===== src/rtl/pipeline_pkg.sv =====
// Shared types and constants for the pipeline hazard controller.
package pipeline_pkg;

  typedef enum logic [1:0] {
    RUN   = 2'd0,
    STALL = 2'd1,
    FLUSH = 2'd2
  } hazState_t;

  localparam int unsigned REG_W     = 5;
  localparam int unsigned CNT_W_DEF = 16;
  localparam int unsigned REM_W     = 3;
  localparam logic [REG_W-1:0] REG_ZERO = 5'd0;

  // Load in EX writes a register the ID instruction reads; $0 never counts.
  function automatic logic loadUseHazard(
    input logic             memRead,
    input logic [REG_W-1:0] writeReg,
    input logic [REG_W-1:0] rs,
    input logic [REG_W-1:0] rt,
    input logic             usesRt
  );
    return memRead && (writeReg != REG_ZERO) &&
           ((writeReg == rs) || (usesRt && (writeReg == rt)));
  endfunction

endpackage


===== src/rtl/sat_counter.sv =====
// Saturating up-counter with synchronous active-low reset.
module sat_counter #(
  parameter int unsigned WIDTH = 16
) (
  input  logic             clk,
  input  logic             rst,
  input  logic             inc,
  output logic [WIDTH-1:0] count
);

  always_ff @(posedge clk) begin
    if (!rst) begin
      count <= '0;
    end else if (inc && (count != '1)) begin
      count <= count + WIDTH'(1);
    end
  end

endmodule


===== src/rtl/hazard_ctrl.sv =====
// Load-use stall and taken-branch flush sequencer for the 5-stage pipeline.
// Performance counters are built only when HAZARD_PERF_CNT_EN is defined.
module hazard_ctrl
  import pipeline_pkg::*;
#(
  parameter int unsigned STALL_CYCLES = 1,
  parameter int unsigned CNT_W        = CNT_W_DEF
) (
  input  logic             clk,
  input  logic             rst,
  input  logic [REG_W-1:0] id_rs,
  input  logic [REG_W-1:0] id_rt,
  input  logic             id_uses_rt,
  input  logic             ex_mem_read,
  input  logic [REG_W-1:0] ex_write_reg,
  input  logic             mem_branch_taken,
  output logic             pc_write,
  output logic             ifid_write,
  output logic             ifid_flush,
  output logic             idex_flush,
  output logic             exmem_flush,
  output logic [CNT_W-1:0] stall_count,
  output logic [CNT_W-1:0] flush_count
);

  hazState_t        state, nextState;
  logic [REM_W-1:0] remaining, nextRemaining;
  logic             hz;
  logic             stallInc, flushInc;

  assign hz = loadUseHazard(ex_mem_read, ex_write_reg, id_rs, id_rt, id_uses_rt);

  always_ff @(posedge clk) begin
    if (!rst) begin
      state     <= RUN;
      remaining <= '0;
    end else begin
      state     <= nextState;
      remaining <= nextRemaining;
    end
  end

  // Decisions take effect on the same edge; reset forces free-running enables.
  always_comb begin
    nextState     = state;
    nextRemaining = remaining;
    pc_write      = 1'b1;
    ifid_write    = 1'b1;
    ifid_flush    = 1'b0;
    idex_flush    = 1'b0;
    exmem_flush   = 1'b0;
    stallInc      = 1'b0;
    flushInc      = 1'b0;
    if (rst) begin
      unique case (state)
        RUN, STALL: begin
          if (mem_branch_taken) begin
            ifid_flush    = 1'b1;
            idex_flush    = 1'b1;
            exmem_flush   = 1'b1;
            flushInc      = 1'b1;
            nextRemaining = '0;
            nextState     = FLUSH;
          end else if ((state == STALL) || hz) begin
            pc_write   = 1'b0;
            ifid_write = 1'b0;
            idex_flush = 1'b1;
            stallInc   = 1'b1;
            if (state == STALL) begin
              nextRemaining = remaining - REM_W'(1);
              if (remaining == REM_W'(1)) nextState = RUN;
            end else if (STALL_CYCLES > 1) begin
              nextRemaining = REM_W'(STALL_CYCLES - 1);
              nextState     = STALL;
            end
          end
        end
        FLUSH:   nextState = RUN;
        default: nextState = RUN;
      endcase
    end
  end

`ifdef HAZARD_PERF_CNT_EN
  sat_counter #(.WIDTH(CNT_W)) u_stall_cnt (
    .clk  (clk),
    .rst  (rst),
    .inc  (stallInc),
    .count(stall_count)
  );

  sat_counter #(.WIDTH(CNT_W)) u_flush_cnt (
    .clk  (clk),
    .rst  (rst),
    .inc  (flushInc),
    .count(flush_count)
  );
`else
  logic unusedPerf;
  assign unusedPerf  = stallInc ^ flushInc;
  assign stall_count = '0;
  assign flush_count = '0;
`endif

endmodule


===== config.mk =====
export PLATFORM = asap7
export DESIGN_NAME = hazard_ctrl
export DESIGN_NICKNAME = d
export VERILOG_FILES = /design/src/rtl/pipeline_pkg.sv /design/src/rtl/sat_counter.sv /design/src/rtl/hazard_ctrl.sv
export SDC_FILE = /design/constraint.sdc
export NUM_CORES = 1
export LEC_CHECK = 0
export BUFFER_PORTS_ARGS = -buffer_cell BUFx4_ASAP7_75t_R
export CAP_MARGIN = 5
export CELL_PAD_IN_SITES_DETAIL_PLACEMENT = 0
export CELL_PAD_IN_SITES_GLOBAL_PLACEMENT = 1
export CORE_UTILIZATION = 22
export CORNER = TC
export CTS_CLUSTER_DIAMETER = 30
export DETAILED_ROUTE_END_ITERATION = 16
export GPL_ROUTABILITY_DRIVEN = 0
export MAX_ROUTING_LAYER = M5
export PLACE_DENSITY = 0.94
export SKIP_CTS_REPAIR_TIMING = 1
export SYNTH_ARGS = -nofsm -noshare
export SYNTH_HDL_FRONTEND = slang
export SYNTH_HIERARCHICAL = 1
export SYNTH_MINIMUM_KEEP_SIZE = 0
export SYNTH_SLANG_ARGS = --single-unit

===== constraint.sdc =====
# times in ps, capacitances in fF
create_clock -name clk -period 470 [get_ports clk]
set_clock_uncertainty 5 [all_clocks]
set_input_delay 70.5 -clock clk [delete_from_list [all_inputs] [get_ports clk]]
set_output_delay 70.5 -clock clk [all_outputs]
set_load 5 [all_outputs]

# After elaboration in Yosys (flattened, before gate mapping)
# Index checks and enable logic that the tools add are counted.
# classes
addsub,0
n_mul,0
n_div,0
magnitude_cmp,0
n_eq_ne,3
shift,0
mux,13
bitwise,0
reduce_logical,11
# ops
cell,n
1-bit 2-to-1 mux,11
5-bit equality test,2
3-bit AND reduction,2
5-bit nonzero test,1
2-bit nonzero test,2
3-bit by 1-bit equality test with 1-bit output (second input constant),1
1-bit logical AND,3
3-bit 2-to-1 mux,1
2-bit zero test,1
2-bit 2-to-1 mux,1
2-bit AND reduction,1
1-bit logical OR,1
# totals
regBits,4
latch_bits,0
ram_bits,0
romBits,0
wordCells,29
memories,0

# Depth between registers and ports, before layout
# Gate-level depths: netlist (run 1).
# depth
ltp_word,8
ltp_mapped,5
mapped_depth_nobuf,4

# Worst setup path after synthesis (run 1)
# No wires, ideal clock.
# synth_timing
path_kind,input-to-output
from,input id_rs[0]
to,output pc_write
arrival_ps,221.4
slack_ps,173.1
stages,5
cell_sequence,XNOR2x2 > AND5x1 > AO21x2 > NAND3x1 > BUFx2
# synth_between
elab_chain_cells,7
# synth_lines
item,line,rtl
start: declaration,hazard_ctrl.sv:11,"input logic [REG_W-1:0] id_rs,"
5-bit equality test,pipeline_pkg.sv:24,((writeReg == rs) || (usesRt && (writeReg == rt)));
1-bit logical OR,pipeline_pkg.sv:24,
1-bit logical AND,pipeline_pkg.sv:23,return memRead && (writeReg != REG_ZERO) &&
1-bit 2-to-1 mux (4 in a row),-,
end: declaration,hazard_ctrl.sv:17,"output logic pc_write,"
# Every way passes these cells.

# Worst setup path in the final report (run 1)
# layout_timing
from,input ex_write_reg[0]
to,output idex_flush
# layout_between
elab_chain_cells,8
word_cells_on_any_way,11
classes_between,eq/ne (2); mux (4); reduce/logical (5)
# layout_lines
item,line,rtl
start: declaration,hazard_ctrl.sv:15,"input logic [REG_W-1:0] ex_write_reg,"
5-bit equality test,pipeline_pkg.sv:24,
1-bit logical AND,pipeline_pkg.sv:24,
1-bit logical OR,pipeline_pkg.sv:24,
1-bit logical AND (*),pipeline_pkg.sv:23,
1-bit 2-to-1 mux (*),-,
1-bit 2-to-1 mux (*),hazard_ctrl.sv:57,if (mem_branch_taken) begin
1-bit 2-to-1 mux (*),hazard_ctrl.sv:55,unique case (state)
1-bit 2-to-1 mux (*),hazard_ctrl.sv:54,if (rst) begin
end: declaration,hazard_ctrl.sv:20,"output logic idex_flush,"
# Mark *: on every way between the ends. The rest lies on a longest branch, timed or not.

==> results.yml, run 1 <==
die:
  die_width_um: 7.04
  io_pins: 57
  dieHeight_um: 7.04
  start_util_pct: 23.1
  die-area_um2: 49.5
  core_um2: 24.1
  row_count: 18
worst_setup_path:
  regToRegSetupSlack_ps: 363
  crit_path_max_fanout: 3
  crit_buf_inv: 2
  critPathMaxStageDelay_ps: 34
  crit_type: "input pin to primary output"
  critPathSlowestCell: "XNOR2x2"
  cp-start-kind: "input pin"
  critical_path.reg2reg.startpoint: "state[1]"
  crit_chain: "BUFx4, XNOR2x2, AND5x1, AO21x2, AO21x2, BUFx4"
  crit_path_end_kind: "primary output"
  cp.arrival_ps: 229
  startpoint: "ex_write_reg[0]"
  critical_path.top_delay_family: "compound AO/OA/AOI/OAI gates"
  required_ps: 395
sta:
  maxSlewViolCount: 0
  fin_ws_ps: 165
  setup_tns_ps: 0
  hold_slack_ps: 52.9
  rsz0062_at_grt: "no"
  fmax_ghz: 3.28
  final.period_utilization_pct: 64.8
  worst_pin_slew_ps: 30.0
  maxSlewHeadroom_pct: 90.6
  hold_viol_final: 0
  setup_viol: 0
  period_minus_slack_ps: 305
finish:
  drive_gt1_share_pct: 42.3
  largest_reg_flops: 1
  nNetsFinal: 100
  area_growth_pct: 42.6
  utilization_pct: 33.0
  antenna_cells: 0
  reg_top3: "state (1)"
  top_register: "state"
power:
  clock_power_share_pct: 0
  comb_power_share_pct: 87.8
  p_sw_w: 0.0000126
  p_seq_share_pct: 12.2
  p_int_w: 0.0000107
  p_sw_share_pct: 54.1
  ir_drop_mv: 0.769
  p_leak_nw: 5.58
  powerDensity_nw_per_um2: 2920
synthesis:
  netlist_instances: 57
  yosys.area_share.adder_pct: 0
  synth-xor-area-share_pct: 29.8
  synth_area_per_cell_um2: 0.0980
  yosysWarnings: 32
  synth_seq_area_share_pct: 5.22
  yosys.cell_types.count: 13
  synth_area_um2: 5.58
  synth_comb_area_leader: "buffers and inverters"
  synth_seq_cells: 1
  synth-compound-area-share_pct: 3.66
  synth_simple_gate_area_share_pct: 15.4
placement:
  port_buffers: 24
  hpwlAfterDp_um: 121
  post-place-ws_ps: 164
route:
  drc: 0
  vias: 393
  drt_iter0_drc: 1
  via_per_inst: 3.45
  drtAntennaViolNets: 0
  wl_per_cell_um: 1.04
  drt_pass1_iterations: 2
  wl_um: 119
cts:
  clkTransAtPathRegs_ps: 0.3
  insertion_delay_ps: 0.08
run:
  drv_cap: 0
global_route:
  grt_pass1_vias: 471
  grt_pass1_wl_um: 193
  grt.total_usage_pct: 3.69
  grt_max_degree: 4
  grt-ovfl-total: 0
worst_hold_path:
  hold_path.class: "flop to flop"
  hp-start: "state[1]"
outcome:
  status: "finished clean"
## synth_stat cells, drive strengths merged
master / count / share of area, %
DFFHQN: 1 / 5.2
AO21: 2 / 3.7
XNOR2: 10 / 30
AND3: 2 / 3.1
AND2: 1 / 1.6
NAND3: 1 / 2.9
BUF: 34 / 44
OR5: 1 / 2.1
INV: 1 / 0.78
TIELO: 1 / 0.78
AND4: 2 / 3.7
AND5: 1 / 2.1
## through the flow
stage                     power [W]  cell area (um2)  cells
after detailed placement  0.0000231             7.96    114
after floorplan           0.0000215             6.94     88
after global placement    0.0000231             7.96    114
after global routing      0.0000240             7.96    114
final                     0.0000232             7.96    114
after CTS                 0.0000232             7.96    114
## kinds of logic after synthesis
group / after synthesis
other: 1
and+or+nand+nor: 8
xor gates and xnor gates: 10
DFF: 1
AOI/OAI and AO/OA: 2
buffers and inverters: 35
## area by class of cell
| type | instances | area, um2 |
|---|---|---|
| multi-input combinational | 20 | 2.73 |
| timing repair buffer | 24 | 2.45 |
| fill | 142 | 16.2 |
| inverter | 1 | 0.0437 |
| sequential | 1 | 0.292 |
| tie | 32 | 1.40 |
| tap | 36 | 1.05 |
## final timing paths
check | endpoint | cells past startpoint
setup / recovery | idex_flush | 6
hold / removal | state[1] | 1
setup reg to reg | state[1] | 1
hold reg to reg | state[1] | 1
## placed cells by master (no fill, tap or decap)
cell / synthesis / layout
NAND3x1: 1 / 1
TIELOx1: 1 / 32
AND4x1: 2 / 2
XNOR2x1: 4 / 4
XNOR2x2: 6 / 6
AND3x1: 2 / 2
INVx1: 1 / 1
AND5x1: 1 / 1
DFFHQNx1: 1 / 1
OR5x1: 1 / 1
BUFx4: 0 / 24
AO21x2: 2 / 2
AND2x2: 1 / 1
## power groups by stage
stage | registers [W] | clock network [W] | logic, W
floorplan | 0.00000283 | 0 | 0.0000187
global placement | 0.00000283 | 0 | 0.0000202
detailed placement | 0.00000284 | 0 | 0.0000203
CTS | 0.00000284 | 0 | 0.0000203
global route | 0.00000285 | 0 | 0.0000212
finish | 0.00000284 | 0 | 0.0000204
## routing by layer
layer  global-route usage (%)  wire (um)  part of all wire, %
M5                       1.28         12                   10
M4                       1.67         17                   14
M7                          -          0                    0
M6                          -          0                    0
M2                       7.46         54                   45
M3                       3.83         34                   29
(Power assumes the default switching activity.)
==> inputs of run 2 (changes only) <==
--- a/config.mk
+++ b/config.mk
@@ -9,13 +9,13 @@
 export CAP_MARGIN = 5
 export CELL_PAD_IN_SITES_DETAIL_PLACEMENT = 0
 export CELL_PAD_IN_SITES_GLOBAL_PLACEMENT = 1
-export CORE_UTILIZATION = 22
+export CORE_UTILIZATION = 18
 export CORNER = TC
 export CTS_CLUSTER_DIAMETER = 30
 export DETAILED_ROUTE_END_ITERATION = 16
 export GPL_ROUTABILITY_DRIVEN = 0
 export MAX_ROUTING_LAYER = M5
-export PLACE_DENSITY = 0.94
+export PLACE_DENSITY = 0.84
 export SKIP_CTS_REPAIR_TIMING = 1
 export SYNTH_ARGS = -nofsm -noshare
 export SYNTH_HDL_FRONTEND = slang
==> constraint.sdc (replaced) <==
# times in ps, capacitances in fF
create_clock -name clk -period 280 [get_ports clk]
set_clock_uncertainty 5 [all_clocks]
set_input_delay 42 -clock clk [delete_from_list [all_inputs] [get_ports clk]]
set_output_delay 42 -clock clk [all_outputs]
set_load 5 [all_outputs]
==> run 2 against run 1 <==
Against the previous run:
- hold slack worse by 0.56 ps
- combinational power is 69% higher
- critical path depth stayed put
- power is 69% higher
- setup slack worse by 130 ps
- first-iteration DRC count is 100% lower
- cell area is 1.5% higher
- sequential power is 68% higher
- register-to-register slack worse by 190 ps
- routed wire length is 10% higher
==> results.yml, run 2 (same netlist as run 1, synthesis figures left out) <==
outcome:
  status: "finished clean"
power:
  p_leak_nw: 5.58
  powerDensity_nw_per_um2: 4860
  totalPowerFinal_w: 0.0000392
  ir_drop_mv: 1.40
sta:
  final.period_utilization_pct: 89.0
  hold_viol_final: 0
  fmax_ghz: 4.01
  maxSlewViolCount: 0
  setup_tns_ps: 0
  maxSlewHeadroom_pct: 90.8
  setup_viol: 0
  rsz0062_at_grt: "no"
  worst_pin_slew_ps: 29.5
  period_minus_slack_ps: 249
die:
  start_util_pct: 18.8
  dieHeight_um: 7.57
  row_count: 20
  io_pins: 57
  core_um2: 29.7
  die_width_um: 7.57
  die-area_um2: 57.3
worst_setup_path:
  regToRegSetupSlack_ps: 174
  critical_path.top_delay_family: "compound AO/OA/AOI/OAI gates"
  crit_type: "input pin to primary output"
  critPathSlowestCell: "XNOR2x2"
  cp-start-kind: "input pin"
  cp.arrival_ps: 202
  crit_path_end_kind: "primary output"
  critPathMaxStageDelay_ps: 35
  required_ps: 233
  crit_buf_inv: 2
  crit_chain: "BUFx4, XNOR2x2, AND5x1, AO21x2, AO21x2, BUFx4"
  crit_path_max_fanout: 3
route:
  drt_iter0_drc: 0
  vias: 420
  drc: 0
  wl_per_cell_um: 1.11
  wirelength_m2_um: 45
  wl_um: 131
  drtAntennaViolNets: 0
  via_per_inst: 3.56
  wl_m4_um: 29
  drt_pass1_iterations: 1
  dr_wl_m3_um: 41
worst_hold_path:
  hold_path.class: "flop to flop"
global_route:
  grt.total_usage_pct: 3.33
  grt-ovfl-total: 0
  grt_pass1_wl_um: 195
  grt_pass1_vias: 488
  grt_max_degree: 4
placement:
  dp_cells: 118
  port_buffers: 24
  placedInstanceArea_um2: 8.08
finish:
  drive_gt1_share_pct: 42.3
  nNetsFinal: 100
  area_growth_pct: 44.7
  stdcell_count: 118
  final_cell_mix: "TIELOx1, BUFx4, XNOR2x2"
  largest_reg_flops: 1
  reg_top3: "state (1)"
  antenna_cells: 0
  final_area_um2: 8.08
  top_register: "state"
  layout_commonest_cell: "TIELOx1"
cts:
  insertion_delay_ps: 0.04
  clkTransAtPathRegs_ps: 0.1
run:
  drv_cap: 0
-- run 2: cell counts in the layout (fill, tap and decap cells not counted) --
Identical to the previous run, type by type.
-- run 2: final timing paths --
| kind | startpoint | endpoint | cells past startpoint |
|---|---|---|---|
| worst min register to register | state[1] | state[1] | 1 |
| worst max-delay path | ex_write_reg[0] | idex_flush | 6 |
| worst min-delay path | state[1] | state[1] | 1 |
| worst max register to register | state[1] | state[1] | 1 |
-- run 2: metal layers --
metal	track usage (%)	vias up	share of wire, %
M7	-	-	0
M6	-	0	0
M5	1.53	0	11
M4	2.49	21	22
M3	3.69	73	31
M2	5.26	171	34
M1	-	155	-
-- run 2: layout make-up --
| type | instances | area, um2 |
|---|---|---|
| inverter | 1 | 0.0437 |
| sequential | 1 | 0.292 |
| fill | 159 | 21.7 |
| timing repair buffer | 24 | 2.45 |
| tie | 32 | 1.40 |
| tap | 40 | 1.17 |
| multi-input combinational | 20 | 2.73 |
-- run 2: through the flow --
step                      hold slack (ps)  setup slack, ps  utilization (%)
after floorplan                      39.6             40.1                -
after global placement               52.8             31.7             27.2
final                                52.3             30.8             27.2
after detailed placement             52.1             30.2             27.2
after global routing                 55.7             27.0             27.2
after CTS                            52.4             30.2             27.2
-- run 2: where the power goes --
part | leakage [nW] | switching [W] | internal [W]
Clock | 0 | 0 | 0
Combinational | 5.36 | 0.0000211 | 0.0000133
Sequential | 0.227 | 0.000000182 | 0.00000458
Total | 5.58 | 0.0000213 | 0.0000179
==> inputs of run 3 (changes only) <==
--- a/config.mk
+++ b/config.mk
@@ -5,10 +5,12 @@
 export SDC_FILE = /design/constraint.sdc
 export NUM_CORES = 1
 export LEC_CHECK = 0
+export ABC_CLOCK_PERIOD_IN_PS = 280
 export BUFFER_PORTS_ARGS = -buffer_cell BUFx4_ASAP7_75t_R
 export CAP_MARGIN = 5
 export CELL_PAD_IN_SITES_DETAIL_PLACEMENT = 0
 export CELL_PAD_IN_SITES_GLOBAL_PLACEMENT = 1
+export CORE_MARGIN = 2.5
 export CORE_UTILIZATION = 18
 export CORNER = TC
 export CTS_CLUSTER_DIAMETER = 30
==> run 3 against run 2 <==
Against the previous run:
- critical path depth unchanged
- critical path type unchanged
- cell area decreased by 0.72%
- via count decreased by 0.71%
- first-iteration DRC count unchanged
- setup slack improved by 0.65 ps
- sequential power about the same
- final cell count decreased by 1.7%
==> results.yml, run 3 (same netlist as run 1, synthesis figures left out) <==
worst_hold_path:
  hp-start: "state[1]"
  hold_path.class: "flop to flop"
  hold_depth: 1
  min_to: "state[1]"
die:
  core_um2: 28.3
  dieHeight_um: 10.6
  io_pins: 57
  die_width_um: 10.6
  start_util_pct: 19.8
  die-area_um2: 112
  row_count: 19
sta:
  hold_viol_final: 0
  maxSlewHeadroom_pct: 90.4
  fmax_ghz: 4.02
  period_minus_slack_ps: 249
  hold_slack_ps: 53.9
  setup_tns_ps: 0
  setup_viol: 0
  final.period_utilization_pct: 88.8
  maxSlewViolCount: 0
  worst_pin_slew_ps: 30.8
  rsz0062_at_grt: "no"
power:
  powerDensity_nw_per_um2: 4930
  totalPowerFinal_w: 0.0000395
  p_leak_nw: 5.58
  ir_drop_mv: 1.52
finish:
  drive_gt1_share_pct: 42.3
  top_register: "state"
  largest_reg_flops: 1
  nNetsFinal: 100
  utilization_pct: 28.4
  layout_commonest_cell: "TIELOx1"
  reg_top3: "state (1)"
  area_growth_pct: 43.6
  final_area_um2: 8.02
  final_cell_mix: "TIELOx1, BUFx4, XNOR2x2"
  antenna_cells: 0
placement:
  hpwlAfterDp_um: 219
  port_buffers: 24
  placedInstanceArea_um2: 8.02
route:
  wl_um: 219
  drc: 0
  drt_pass1_iterations: 1
  drt_iter0_drc: 0
  wl_per_cell_um: 1.89
  drtAntennaViolNets: 0
  vias: 417
  via_per_inst: 3.59
global_route:
  grt_max_degree: 4
  grt.total_usage_pct: 2.79
  grt_pass1_wl_um: 292
  grt-ovfl-total: 0
  grt_pass1_vias: 462
cts:
  insertion_delay_ps: 0.1
  clkTransAtPathRegs_ps: 0.4
run:
  drv_cap: 0
worst_setup_path:
  critPathMaxStageDelay_ps: 34
  cp.arrival_ps: 202
  required_ps: 233
  crit_type: "input pin to primary output"
  critical_path.reg2reg.startpoint: "state[1]"
  critPathSlowestCell: "XNOR2x2"
  cp-start-kind: "input pin"
  crit_chain: "BUFx4, XNOR2x2, AND5x1, AO21x2, AO21x2, BUFx4"
  ff2ff_path_depth: 1
  crit_path_end_kind: "primary output"
  r2r-end: "state[1]"
  regToRegSetupSlack_ps: 173
  crit_path_max_fanout: 3
outcome:
  status: "finished clean"
==> run 3: layout make-up <==
type / count / area (um2)
flip-flops and latches: 1 / 0.292
fillers: 140 / 20.2
multi-input cells: 20 / 2.73
repair buffers: 24 / 2.45
tie cells: 32 / 1.40
well taps: 38 / 1.11
inverters: 1 / 0.0437
==> run 3: how the worst max path moves through the flow <==
stage                          from          to  slack [ps]  depth (start not counted)
floorplan                  id_rs[0]    pc_write          40                          5
global placement    ex_write_reg[0]  idex_flush          30                          6
detailed placement  ex_write_reg[4]  idex_flush          30                          6
CTS                 ex_write_reg[4]  idex_flush          30                          6
global route        ex_write_reg[4]  idex_flush          27                          6
finish              ex_write_reg[0]  idex_flush          31                          6
==> run 3: report_power, final <==
group          leakage [nW]  switching [W]   total (W)  internal, W
combinational          5.36      0.0000214   0.0000348    0.0000133
sequential            0.227    0.000000195  0.00000477   0.00000458
clock                     0              0           0            0
total                  5.58      0.0000216   0.0000395    0.0000179
==> run 3: per-stage QoR <==
stage               cells  setup slack, ps
floorplan              88             40.1
global placement      116             30.3
detailed placement    116             30.4
CTS                   116             30.4
global route          116             27.3
finish                116             31.5
==> run 3: routing by layer <==
layer	wire length, um	share of wire, %	track usage, %	up-vias
M7	0	0	-	-
M6	0	0	-	0
M5	18	8.2	0.730	0
M4	78	36	4.12	20
M3	70	32	3.13	59
M2	52	24	3.01	185
M1	-	-	-	153
==> run 3: worst max-delay path: cells and delay by family <==
kind                      cells  cell delay (ps)
AOI/OAI and AO/OA             2               52
and+or+nand+nor               1               20
xor gates and xnor gates      1               34
buffers and inverters         2               52
